**config.mk**
```make
export PLATFORM = ihp-sg13g2
export DESIGN_NAME = lsu_subword
export DESIGN_NICKNAME = d
export VERILOG_FILES = /design/src/rtl/lsu_subword.sv
export SDC_FILE = /design/constraint.sdc
export NUM_CORES = 1
export LEC_CHECK = 0
export ABC_AREA = 1
export BUFFER_PORTS_ARGS = -buffer_cell sg13g2_buf_2
export CORE_MARGIN = 22
export CORE_UTILIZATION = 48
export CTS_CLUSTER_SIZE = 7
export DETAILED_ROUTE_END_ITERATION = 8
export HOLD_SLACK_MARGIN = 0.02
export PLACE_DENSITY = 0.8
export SETUP_SLACK_MARGIN = 0.4
export SYNTH_ARGS = -nofsm -noshare
export SYNTH_HDL_FRONTEND = slang
export SYNTH_SLANG_ARGS = --single-unit
```
**constraint.sdc**
```tcl
create_clock -name clk -period 3.7 [get_ports clk]
set_input_delay 0.74 -clock clk [delete_from_list [all_inputs] [get_ports clk]]
set_output_delay 0.74 -clock clk [all_outputs]
set_load 0.005 [all_outputs]
```
**src/rtl/lsu_subword.sv**
```systemverilog
// Load/store unit: turns byte/half/word requests into word-indexed data memory
// accesses, with read-modify-write for sub-word stores and extended load data.
module lsu_subword #(
    parameter int MEM_WORDS = 32
) (
    input  logic        clk,
    input  logic        rst,
    input  logic        req_valid,
    output logic        req_ready,
    input  logic        req_we,
    input  logic [2:0]  req_funct3,
    input  logic [31:0] req_addr,
    input  logic [31:0] req_wdata,
    output logic        rsp_valid,
    output logic [31:0] rsp_rdata,
    output logic        rsp_error,
    output logic [31:0] mem_address,
    output logic [31:0] mem_write_data,
    output logic        mem_wrt_en,
    input  logic [31:0] mem_read_data,
    output logic [2:0]  dbg_state
);
    // Handshake: a request transfers on a rising edge where req_valid & req_ready;
    // rsp_valid is a single-cycle strobe with no back-pressure.

    typedef enum logic [2:0] {IDLE, LOAD, RMW_READ, WRITE, RESP} state_t;

    localparam logic [29:0] WORD_LIMIT = 30'(MEM_WORDS);

    state_t      state_q, state_d;
    logic        we_q, we_d;
    logic [2:0]  funct3_q, funct3_d;
    logic [31:0] addr_q, addr_d;
    logic [31:0] wdata_q, wdata_d;
    logic [31:0] merge_q, merge_d;
    logic [31:0] rdata_q, rdata_d;
    logic        error_q, error_d;

    logic        req_err;
    logic [7:0]  load_byte;
    logic [15:0] load_half;
    logic [31:0] load_ext;
    logic [31:0] store_word;

    always_comb begin
        req_err = 1'b0;
        if (req_funct3 == 3'b011 || req_funct3[2:1] == 2'b11 || (req_we && req_funct3[2]))
            req_err = 1'b1;
        if (req_funct3[1:0] == 2'b01 && req_addr[0])
            req_err = 1'b1;
        if (req_funct3 == 3'b010 && req_addr[1:0] != 2'b00)
            req_err = 1'b1;
        if (req_addr[31:2] >= WORD_LIMIT)
            req_err = 1'b1;
    end

    always_comb begin
        load_byte = mem_read_data[{addr_q[1:0], 3'b000} +: 8];
        load_half = mem_read_data[{addr_q[1], 4'b0000} +: 16];
        case (funct3_q)
            3'b000:  load_ext = {{24{load_byte[7]}}, load_byte};
            3'b001:  load_ext = {{16{load_half[15]}}, load_half};
            3'b100:  load_ext = {24'h0, load_byte};
            3'b101:  load_ext = {16'h0, load_half};
            default: load_ext = mem_read_data;
        endcase
    end

    // Sub-word stores replace only their lane of the word captured in RMW_READ.
    always_comb begin
        store_word = merge_q;
        case (funct3_q[1:0])
            2'b00:   store_word[{addr_q[1:0], 3'b000} +: 8] = wdata_q[7:0];
            2'b01:   store_word[{addr_q[1], 4'b0000} +: 16] = wdata_q[15:0];
            default: store_word = wdata_q;
        endcase
    end

    always_comb begin
        state_d  = state_q;
        we_d     = we_q;
        funct3_d = funct3_q;
        addr_d   = addr_q;
        wdata_d  = wdata_q;
        merge_d  = merge_q;
        rdata_d  = rdata_q;
        error_d  = error_q;
        case (state_q)
            IDLE: begin
                if (req_valid) begin
                    we_d     = req_we;
                    funct3_d = req_funct3;
                    addr_d   = req_addr;
                    wdata_d  = req_wdata;
                    if (req_err) begin
                        rdata_d = 32'h0;
                        error_d = 1'b1;
                        state_d = RESP;
                    end else if (!req_we) begin
                        state_d = LOAD;
                    end else if (req_funct3 == 3'b010) begin
                        state_d = WRITE;
                    end else begin
                        state_d = RMW_READ;
                    end
                end
            end
            LOAD: begin
                rdata_d = load_ext;
                error_d = 1'b0;
                state_d = RESP;
            end
            RMW_READ: begin
                merge_d = mem_read_data;
                state_d = WRITE;
            end
            WRITE: begin
                rdata_d = 32'h0;
                error_d = 1'b0;
                state_d = RESP;
            end
            RESP:    state_d = IDLE;
            default: state_d = IDLE;
        endcase
    end

    always_ff @(posedge clk or posedge rst) begin
        if (rst) begin
            state_q  <= IDLE;
            we_q     <= 1'b0;
            funct3_q <= 3'b000;
            addr_q   <= 32'h0;
            wdata_q  <= 32'h0;
            merge_q  <= 32'h0;
            rdata_q  <= 32'h0;
            error_q  <= 1'b0;
        end else begin
            state_q  <= state_d;
            we_q     <= we_d;
            funct3_q <= funct3_d;
            addr_q   <= addr_d;
            wdata_q  <= wdata_d;
            merge_q  <= merge_d;
            rdata_q  <= rdata_d;
            error_q  <= error_d;
        end
    end

    // Memory-side outputs decode the state directly, so an async reset
    // withdraws a write strobe in the same cycle.
    always_comb begin
        req_ready      = (state_q == IDLE);
        rsp_valid      = (state_q == RESP);
        rsp_rdata      = rdata_q;
        rsp_error      = error_q;
        mem_address    = (state_q == IDLE) ? 32'h0 : {2'b00, addr_q[31:2]};
        mem_wrt_en     = (state_q == WRITE) && we_q;
        mem_write_data = (state_q == WRITE) ? store_word : 32'h0;
        dbg_state      = state_q;
    end

endmodule

```
==> flow_summary_export.csv, run 1 <==
group,metric,value,unit
clocking,cts_repair_resize_count,0,
power,switching_share,0.2534,
clocking,insertion_delay,0.37,ns
power,intPower,4.341,mW
placed_design,dp.cells,1015,
clocking,numCtsBuffers,49,
sta,max_slew_margin,0.8461,
sta,fin_hold_ws,0.2897,ns
logic_synthesis,synth_area_leader_cell,"dfrbpq_1",
layout,final_cell_mix,"buf_2 (203), nand2_1 (189), dfrbpq_1 (136), buf_1 (81), inv_1 (64)",
route,wl_metal4,1091,um
critical_path,slowest_stage,"a221oi_1",
critical_path,critPathArrivalTime,1.66,ns
floorplanning,die_w,206.6,um
hold_path,hp-start,"rsp_rdata[14]",
layout,fin_cells,1072,
route,wl,31240,um
global_routing,grt_use_metal2,0.2290,
clocking,cts.path.max_buffers,3,
clocking,htree_levels,5,
placed_design,place.gp.congestion,0.6086,
critical_path,criticalPathCategory,"flip-flop to output pin",
floorplanning,tap_cells,0,
global_routing,grt_pass1_wl,46340,um
logic_synthesis,synth_top_area_frac,0.5248,
route,ant_nets,0,
clocking,path_clk_slew,0.02,ns
logic_synthesis,synth_seq_cells,136,
power,total_power,5.815,mW
logic_synthesis,muxShareOfSynthArea,0.08862,
critical_path,slowest_delay,0.24,ns
hold_path,hold_class,"flip-flop to flip-flop",
logic_synthesis,yosys.area_share.simple,0.2114,
layout,fin_nets,1169,
route,wl_metal3,14830,um
power,total_leakage_power,725.0,nW
logic_synthesis,synth_comb_area_leader,"simple AND/OR/NAND/NOR gates",
global_routing,grt_pass1_vias,6588,
route,wl_metal2,15270,um
logic_synthesis,synth.area.top_cells,"dfrbpq_1 (52%), nand2_1 (11%), mux2_1 (8.9%)",
critical_path,reg2reg_depth,7,
clocking,cts.sinks,136,
route,dr.first_iter.drc_count,299,
placed_design,dpl.hpwl,25780,um
logic_synthesis,synthFlopType,"dfrbpq_1",
sta,drv_fanout,1,
clocking,postCtsSetupRepairBufs,0,
floorplanning,core_area,0.02576,sq mm
logic_synthesis,synth_area,0.01270,sq mm
layout,syn_to_final_growth,27.01,%
route,drt_pass1_iterations,5,
critical_path,required,2.96,ns
logic_synthesis,synthesis.instances,780,
floorplanning,row_count,42,
global_routing,use_metal4,0.003549,
sta,final_hold_viol_count,0,
power,peakVddDrop,6765,uV
global_routing,grt_max_degree,17,
sta,fin_crit_sh,0.6494,
route,vias_per_cell,5.800,
power,pwr-share-clk,0.313,
critical_path,worstSetupStartpointType,"flip-flop",
sta,grt_setup_unrepaired,"false",
sta,slew_violations,0,
global_routing,gr-total-overflow,0,
global_routing,antenna_found_initial,0,
clocking,tritoncts,"built",
layout,layout_commonest_cell,"buf_2",
critical_path,cp_max_fo,8,
sta,finalSetupViolCount,0,
sta,setup_tns,0,ns
global_routing,grt_util_all_layers,0.09719,
power,p_sw,1.474,mW
power,powerDensity,360.6,mW/mm^2
critical_path,cp_cell_sequence,"buf_1 > inv_1 > nand2_1 > o21ai_1 > a221oi_1 > nor2_1 > buf_2",
logic_synthesis,avgSynthCellArea,16.28,sq um
floorplanning,die_area,0.04270,sq mm
global_routing,grt_busiest_layer,"Metal2",
logic_synthesis,yosysSeqAreaShare,0.5248,
logic_synthesis,synthXorXnorAreaFrac,0,
layout,antennaDiodeCount,0,
placed_design,port_buffers,203,
logic_synthesis,yosys_warnings,1,
sta,worst_slew_pin_slew,0.3859,ns
critical_path,crit_path_end_kind,"output pin",
route,via_count,6218,
sta,max_freq,0.4162,GHz
run_status,status,"finished with violations",
logic_synthesis,ys_types,25,
floorplanning,start_util,0.4929,
layout,finish.utilization,0.6260,
sta,fin_skew,0.006263,ns
floorplanning,die_y,206.6,um
layout,drive_gt1_frac,0.2724,
logic_synthesis,synth_compound_area_frac,0.1031,
sta,period_needed,2.403,ns
global_routing,grtUsagemetal3,0.1635,
clocking,hold_buffers,0,
run,maxCapViolCount,0,
power,p_comb_frac,0.232,
run_status,violations,"max-fanout violations",
route,wire_per_inst,29.14,um
critical_path,timing.rr.start,"dbg_state[2]",
power,p_seq_frac,0.455,
clocking,cts-root-buf,"buf_8",
critical_path,crit_start,"funct3_q[1]",
hold_path,min_path_cells,2,
route,drc_errors,0,
floorplanning,io_pins,206,
per-stage QoR:
step / cell area [sq um] / setup WS [ns]
after floorplan: 12700 / 0.4297
after global placement: 14580 / 1.654
after detailed placement: 14580 / 1.640
after CTS: 16120 / 1.274
after global routing: 16120 / 1.104
final: 16120 / 1.297
worst paths after layout:
| path | endpoint | slack (ns) |
|---|---|---|
| min in group asynchronous | addr_q[5] | 0.73 |
| setup reg to reg | addr_q[23] | 1.96 |
| hold / removal | rsp_rdata[14] | 0.29 |
| hold reg to reg | rsp_rdata[14] | 0.29 |
| max in group asynchronous | merge_q[19] | 2.09 |
| setup / recovery | mem_write_data[24] | 1.30 |
synth_stat cells, drive strengths merged (3+ instances only):
cell type  count
inv           60
a21oi         59
dfrbpq       136
mux2          62
nand2        216
nor2          70
o21ai         36
buf           50
nand3         21
a221oi         8
nor3           5
a22oi         30
nand4          3
nor2b         23
kinds of logic after synthesis:
group,count (synthesis)
muxes,62
AOI/OAI and AO/OA,133
and+or+nand+nor,338
buffers and inverters,110
DFF,136
other,1
state kept, by name, indices dropped and copies added (netlist names):
register	flops
addr_q	32
merge_q	32
wdata_q	32
funct3_q	3
we_q	1
rsp_error	1
dbg_state	3
rsp_rdata	32
routing by layer:
layer | up-vias | part of all wire
Metal1 | 3247 | -
Metal5 | - | 0.0015
Metal3 | 157 | 0.47
Metal2 | 2810 | 0.49
Metal4 | 4 | 0.035
power by group through the flow:
stage	Clock (mW)	Combinational (mW)	Sequential [mW]
global placement	0	1.31	2.65
finish	1.82	1.35	2.64
CTS	1.83	1.34	2.65
detailed placement	0	1.33	2.66
floorplan	0	1.02	2.59
global route	1.90	1.49	2.67
layout make-up:
cell class | count | area (sq um)
Timing Repair Buffer | 284 | 2429
Sequential cell | 136 | 6662
Clock buffer | 49 | 1504
Clock inverter | 8 | 43.55
Fill cell | 1311 | 9633
Inverter | 60 | 352.0
Tie cell | 2 | 14.52
Multi-Input combinational cell | 533 | 5118
worst max-delay path, delay by kind of cell, from the launching register on:
| kind | cells | cell delay [ns] |
|---|---|---|
| and+or+nand+nor | 2 | 0.18 |
| AOI/OAI and AO/OA | 2 | 0.46 |
| DFF | 1 | 0.21 |
| buffers and inverters | 3 | 0.46 |
Note: power is estimated with default switching activity, not from simulation.
==> run 2, diff against run 1 <==
Clock period 3.7 ns to 2.5 ns, I/O delays scaled along.
==> flow_summary_export.csv, run 2 (same netlist as run 1, synthesis figures left out) <==
group,metric,value,unit
route,vias_per_cell,5.901,
sta,period_needed,2.011,ns
layout,finish.utilization,0.6310,
placed_design,dpl.hpwl,26110,um
route,dr.first_iter.drc_count,367,
sta,max_freq,0.4972,GHz
floorplanning,die_area,0.04270,sq mm
layout,final_cell_mix,"buf_2 (212), nand2_1 (188), dfrbpq_1 (136), buf_1 (83), nor2_1 (63)",
floorplanning,io_pins,206,
power,total_leakage_power,719.0,nW
clocking,cts.path.max_buffers,3,
route,routed.top_layer,"Metal4",
floorplanning,die_y,206.6,um
global_routing,antenna_found_initial,0,
clocking,cts-root-buf,"buf_8",
critical_path,crit_path_end_kind,"output pin",
floorplanning,start_util,0.4929,
critical_path,path_delay_family,"simple AND/OR/NAND/NOR gates",
clocking,numCtsBuffers,49,
sta,finalSetupViolCount,0,
route,drt_pass1_iterations,4,
power,powerDensity,533.2,mW/mm^2
floorplanning,core_area,0.02576,sq mm
layout,fin_area,0.01625,sq mm
route,wl,32340,um
critical_path,cp_max_fo,8,
placed_design,port_buffers,203,
run,maxCapViolCount,0,
global_routing,gr-total-overflow,0,
clocking,insertion_delay,0.38,ns
critical_path,reg2reg_depth,12,
layout,drive_gt1_frac,0.2814,
floorplanning,tap_cells,0,
placed_design,postPlaceCellArea,0.01464,sq mm
sta,layout_setup_ws,0.4886,ns
sta,final_hold_viol_count,0,
sta,fin_crit_sh,0.8045,
placed_design,place.gp.congestion,0.6111,
hold_path,hold_class,"flip-flop to flip-flop",
global_routing,grt_max_degree,17,
critical_path,crit_buf_inv,4,
critical_path,slowest_delay,0.23,ns
floorplanning,row_count,42,
clocking,path_clk_slew,0.03,ns
sta,grt_setup_unrepaired,"false",
route,via_count,6397,
clocking,hold_buffers,0,
critical_path,criticalPathCategory,"flip-flop to output pin",
power,peakVddDrop,7256,uV
layout,antennaDiodeCount,0,
global_routing,grt_util_all_layers,0.1003,
sta,fin_skew,0.01393,ns
sta,drv_fanout,1,
critical_path,worstSetupStartpointType,"flip-flop",
route,drc_errors,0,
power,total_power,8.666,mW
layout,syn_to_final_growth,28.01,%
hold_path,min_path_cells,2,
layout,fin_nets,1181,
critical_path,cp_cell_sequence,"nor2_2 > inv_4 > nor2_2 > inv_2 > buf_2 > nand2_2 > nand2_1 > a21oi_1 > buf_2",
route,ant_nets,0,
route,wire_per_inst,29.84,um
clocking,tritoncts,"built",
clocking,cts.sinks,136,
critical_path,crit_cells,9,
global_routing,grt_pass1_vias,6602,
route,wl_metal2,15670,um
sta,slew_violations,0,
critical_path,slowest_stage,"dfrbpq_1",
route,wl_metal3,15130,um
global_routing,grt_pass1_wl,47360,um
route,wl_metal4,1538,um
placed_design,post-place-ws,0.7619,ns
sta,worst_slew_pin_slew,0.2963,ns
run_status,violations,"max-fanout violations",
run_status,status,"finished with violations",
critical_path,required,2.00,ns
sta,setup_tns,0,ns
critical_path,critPathArrivalTime,1.51,ns
clocking,htree_levels,5,
sta,max_slew_margin,0.8818,
floorplanning,die_w,206.6,um
layout,layout_commonest_cell,"buf_2",
[run 2: cell types whose count changed in the layout (fill, tap and decap cells not counted), sizes merged]
| cell | change |
|---|---|
| buf | +12 |
[run 2: final cells by class]
| type | instances | area [sq um] |
|---|---|---|
| Clock inverter | 8 | 43.55 |
| Timing Repair Buffer | 296 | 2549 |
| Inverter | 60 | 355.6 |
| Clock buffer | 49 | 1504 |
| Tie cell | 2 | 14.52 |
| Fill cell | 1307 | 9506 |
| Sequential cell | 136 | 6662 |
| Multi-Input combinational cell | 533 | 5122 |
[run 2: worst min-delay path, delay by kind of cell (launching register included)]
| kind | cells | cell delay, ns |
|---|---|---|
| AND/OR/NAND/NOR | 2 | 0.08 |
| flip-flops | 1 | 0.17 |
[run 2: report_power, final]
part	total [mW]	switching [mW]	internal [mW]
clock	2.70	0.797	1.90
sequential	3.91	0.246	3.66
combinational	2.05	1.16	0.888
[run 2: metrics by stage]
step | instances | hold slack (ns)
4_1_cts | 1079 | 0.2843
5_1_grt | 1084 | 0.2535
2_1_floorplan | 781 | 0.2659
3_5_place_dp | 1022 | 0.2800
6_report | 1084 | 0.2875
3_3_place_gp | 1022 | 0.2768
[run 2: path summary, 6_finish.rpt]
check	from	endpoint	slack, ns
setup / recovery	funct3_q[0]	mem_write_data[16]	0.49
hold / removal	rsp_rdata[14]	rsp_rdata[14]	0.29
setup reg to reg	addr_q[1]	rsp_rdata[18]	1.06
hold reg to reg	rsp_rdata[14]	rsp_rdata[14]	0.29
max in group asynchronous	rst	wdata_q[20]	1.38
min in group asynchronous	rst	merge_q[2]	0.41
[run 2: timing repair]
action | 4_1_cts | 5_1_grt
setup buffers | 0 | 5
setup endpoints to repair | 1 | 32
pin swaps | 0 | 0
resized for setup | 1 | 7
[run 2: routing by layer]
layer	global-route usage	vias up
Metal3	0.1682	240
Metal4	0.003027	0
Metal5	0	-
Metal1	-	3269
Metal2	0.2375	2888
==> run 3, diff against run 2 <==
Settings changed: ABC_AREA 1 to 0, PLACE_DENSITY 0.8 to 0.83.
Clock period 2.5 ns to 1.85 ns, I/O delays scaled along.
==> flow_summary_export.csv, run 3 <==
group,metric,value,unit
critical_path,required,1.48,ns
route,wl_metal2,17460,um
global_routing,grt_util_all_layers,0.1059,
logic_synthesis,synth_seq_cells,136,
logic_synthesis,synthFlopType,"dfrbpq_1",
floorplanning,core_area,0.02462,sq mm
logic_synthesis,synth_area,0.01213,sq mm
clocking,path_clk_slew,0.03,ns
clocking,cts-root-buf,"buf_8",
clocking,tritoncts,"built",
logic_synthesis,synth.area.top_cells,"dfrbpq_1 (55%), mux2_1 (17%), a21oi_1 (5.2%)",
clocking,numCtsBuffers,49,
floorplanning,die_w,203.0,um
critical_path,worstSetupStartpointType,"flip-flop",
route,wire_per_inst,35.46,um
global_routing,grt_pass1_vias,6297,
layout,fill_cells,1024,
floorplanning,row_count,41,
layout,multi_input_area,0.005182,sq mm
power,total_leakage_power,645.8,nW
sta,worst_slew_pin_slew,0.2530,ns
placed_design,dpl.hpwl,24740,um
critical_path,critPathArrivalTime,1.35,ns
sta,final_hold_viol_count,0,
logic_synthesis,yosys_warnings,1,
run_status,status,"finished with violations",
sta,setup_tns,0,ns
hold_path,hold_class,"input port to flip-flop",
sta,layout_setup_ws,0.1272,ns
global_routing,gr-total-overflow,0,
layout,drive_gt1_frac,0.4168,
route,routed.top_layer,"Metal5",
layout,seq_area,0.006675,sq mm
layout,antennaDiodeCount,0,
global_routing,antenna_found_initial,0,
placed_design,postPlaceCellArea,0.01410,sq mm
sta,max_freq,0.5805,GHz
power,peakVddDrop,9426,uV
layout,final_cell_mix,"buf_2 (229), dfrbpq_1 (129), mux2_1 (115), buf_1 (94), buf_8 (53)",
critical_path,cp_max_fo,8,
floorplanning,io_pins,206,
placed_design,place.gp.congestion,0.5998,
placed_design,port_buffers,203,
logic_synthesis,yosysMostFrequentCell,"dfrbpq_1",
logic_synthesis,synthesis.instances,594,
layout,layout_commonest_cell,"buf_2",
sta,max_slew_margin,0.8991,
floorplanning,die_y,203.0,um
run_status,violations,"max-fanout violations",
logic_synthesis,synth_top_area_frac,0.5492,
layout,fin_area,0.01698,sq mm
sta,fin_crit_sh,0.9312,
floorplanning,die_area,0.04120,sq mm
floorplanning,tap_cells,0,
clocking,insertion_delay,0.39,ns
sta,slew_violations,0,
route,via_count,6116,
route,vias_per_cell,6.404,
run,maxCapViolCount,0,
logic_synthesis,synth_area_leader_cell,"dfrbpq_1",
logic_synthesis,ys_types,28,
logic_synthesis,avgSynthCellArea,20.43,sq um
logic_synthesis,synth_common_cells,"dfrbpq_1 (136), mux2_1 (115), nand2_1 (70)",
sta,finalSetupViolCount,0,
sta,fin_skew,0.01438,ns
clocking,htree_levels,5,
global_routing,grt_max_degree,17,
sta,grt_setup_unrepaired,"true",
clocking,cts.sinks,136,
critical_path,crit_path_end_kind,"output pin",
layout,fin_nets,1052,
route,dr.first_iter.drc_count,472,
route,ant_nets,0,
global_routing,grt_pass1_wl,48210,um
logic_synthesis,yosysSeqAreaShare,0.5492,
route,drt_pass1_iterations,5,
route,wl,33870,um
floorplanning,start_util,0.4927,
placed_design,post-place-ws,0.009285,ns
route,wl_metal3,14080,um
route,drc_errors,0,
clocking,cts.path.max_buffers,3,
critical_path,criticalPathCategory,"flip-flop to output pin",
route,wl_metal4,2284,um
power,powerDensity,530.4,mW/mm^2
sta,period_needed,1.723,ns
sta,drv_fanout,1,
layout,syn_to_final_growth,39.93,%
-- run 3: cell types whose count changed after synthesis, sizes merged, moves of 3 or more --
| cell | delta |
|---|---|
| o21ai | -31 |
| a22oi | +11 |
| nor4 | +8 |
| mux2 | +53 |
| a21oi | +10 |
| nor2b | +11 |
| nor2 | -63 |
| a221oi | -8 |
| a21o | +33 |
| nand2 | -146 |
| nand2b | +3 |
| inv | -51 |
| nand3 | -18 |
| and2 | +3 |
-- run 3: worst max-delay path, stage by stage (launching register included) --
cell and delay (ns):
dfrbpq_2 0.21, buf_8 0.09, nor4_2 0.17, buf_2 0.13, buf_8 0.09, nand2_1 0.07, a21oi_2 0.10, buf_2 0.10
-- run 3: worst paths after layout --
kind	startpoint	end	slack [ns]	depth (start not counted)
max	funct3_q[0]	mem_write_data[13]	0.13	7
min	req_wdata[31]	wdata_q[31]	0.19	2
max reg2reg	addr_q[1]	rsp_rdata[6]	0.15	17
min reg2reg	rsp_rdata[11]	rsp_rdata[11]	0.31	1
max in group asynchronous	rst	addr_q[2]	1.08	4
min in group asynchronous	rst	dbg_state[1]	0.35	3
-- run 3: logic make-up (layout without fill, tap and decap cells) --
kind of cell / after synthesis / in the layout / synth area share
AO/OA/AOI/OAI: 148 / 148 / 0.1266
buffers and inverters: 57 / 417 / 0.05115
flip-flops: 136 / 136 / 0.5492
multiplexers: 116 / 116 / 0.1751
other: 1 / 2 / 0.0005983
AND/OR/NAND/NOR: 136 / 136 / 0.09737
-- run 3: cell type report --
class	instances	share of cell area
Clock inverter	8	0.002565
Multi-Input combinational cell	400	0.3052
Sequential cell	136	0.3932
Clock buffer	49	0.08860
Timing Repair Buffer	351	0.2063
Tie cell	2	0.0008550
Inverter	9	0.003313
-- run 3: what timing repair did --
action                                  4_1_cts  5_1_grt
hold buffers                                  0        0
endpoints found under the setup margin       71       77
pin swaps                                    27       26
setup buffers                                53        9
gates resized for setup                      89       59
-- run 3: report_power, final --
part	internal, mW	switching, mW
combinational	0.547	0.471
sequential	4.21	0.118
clock	2.57	1.08
-- run 3: metal layers --
layer   global-route usage  vias to the layer above
Metal1                   -                     2951
Metal2              0.2670                     2843
Metal3              0.1594                      311
Metal4             0.01058                       11
Metal5                   0                        -
-- run 3: through the flow --
stage | hold slack, ns | power, mW | utilization | std cells
floorplan | 0.2970 | 4.831 | - | 595
global placement | 0.2982 | 5.079 | 0.5723 | 835
detailed placement | 0.3033 | 5.100 | 0.5725 | 836
CTS | 0.1765 | 8.862 | 0.6707 | 946
global route | 0.1304 | 9.246 | 0.6895 | 955
finish | 0.1924 | 9.004 | 0.6895 | 955
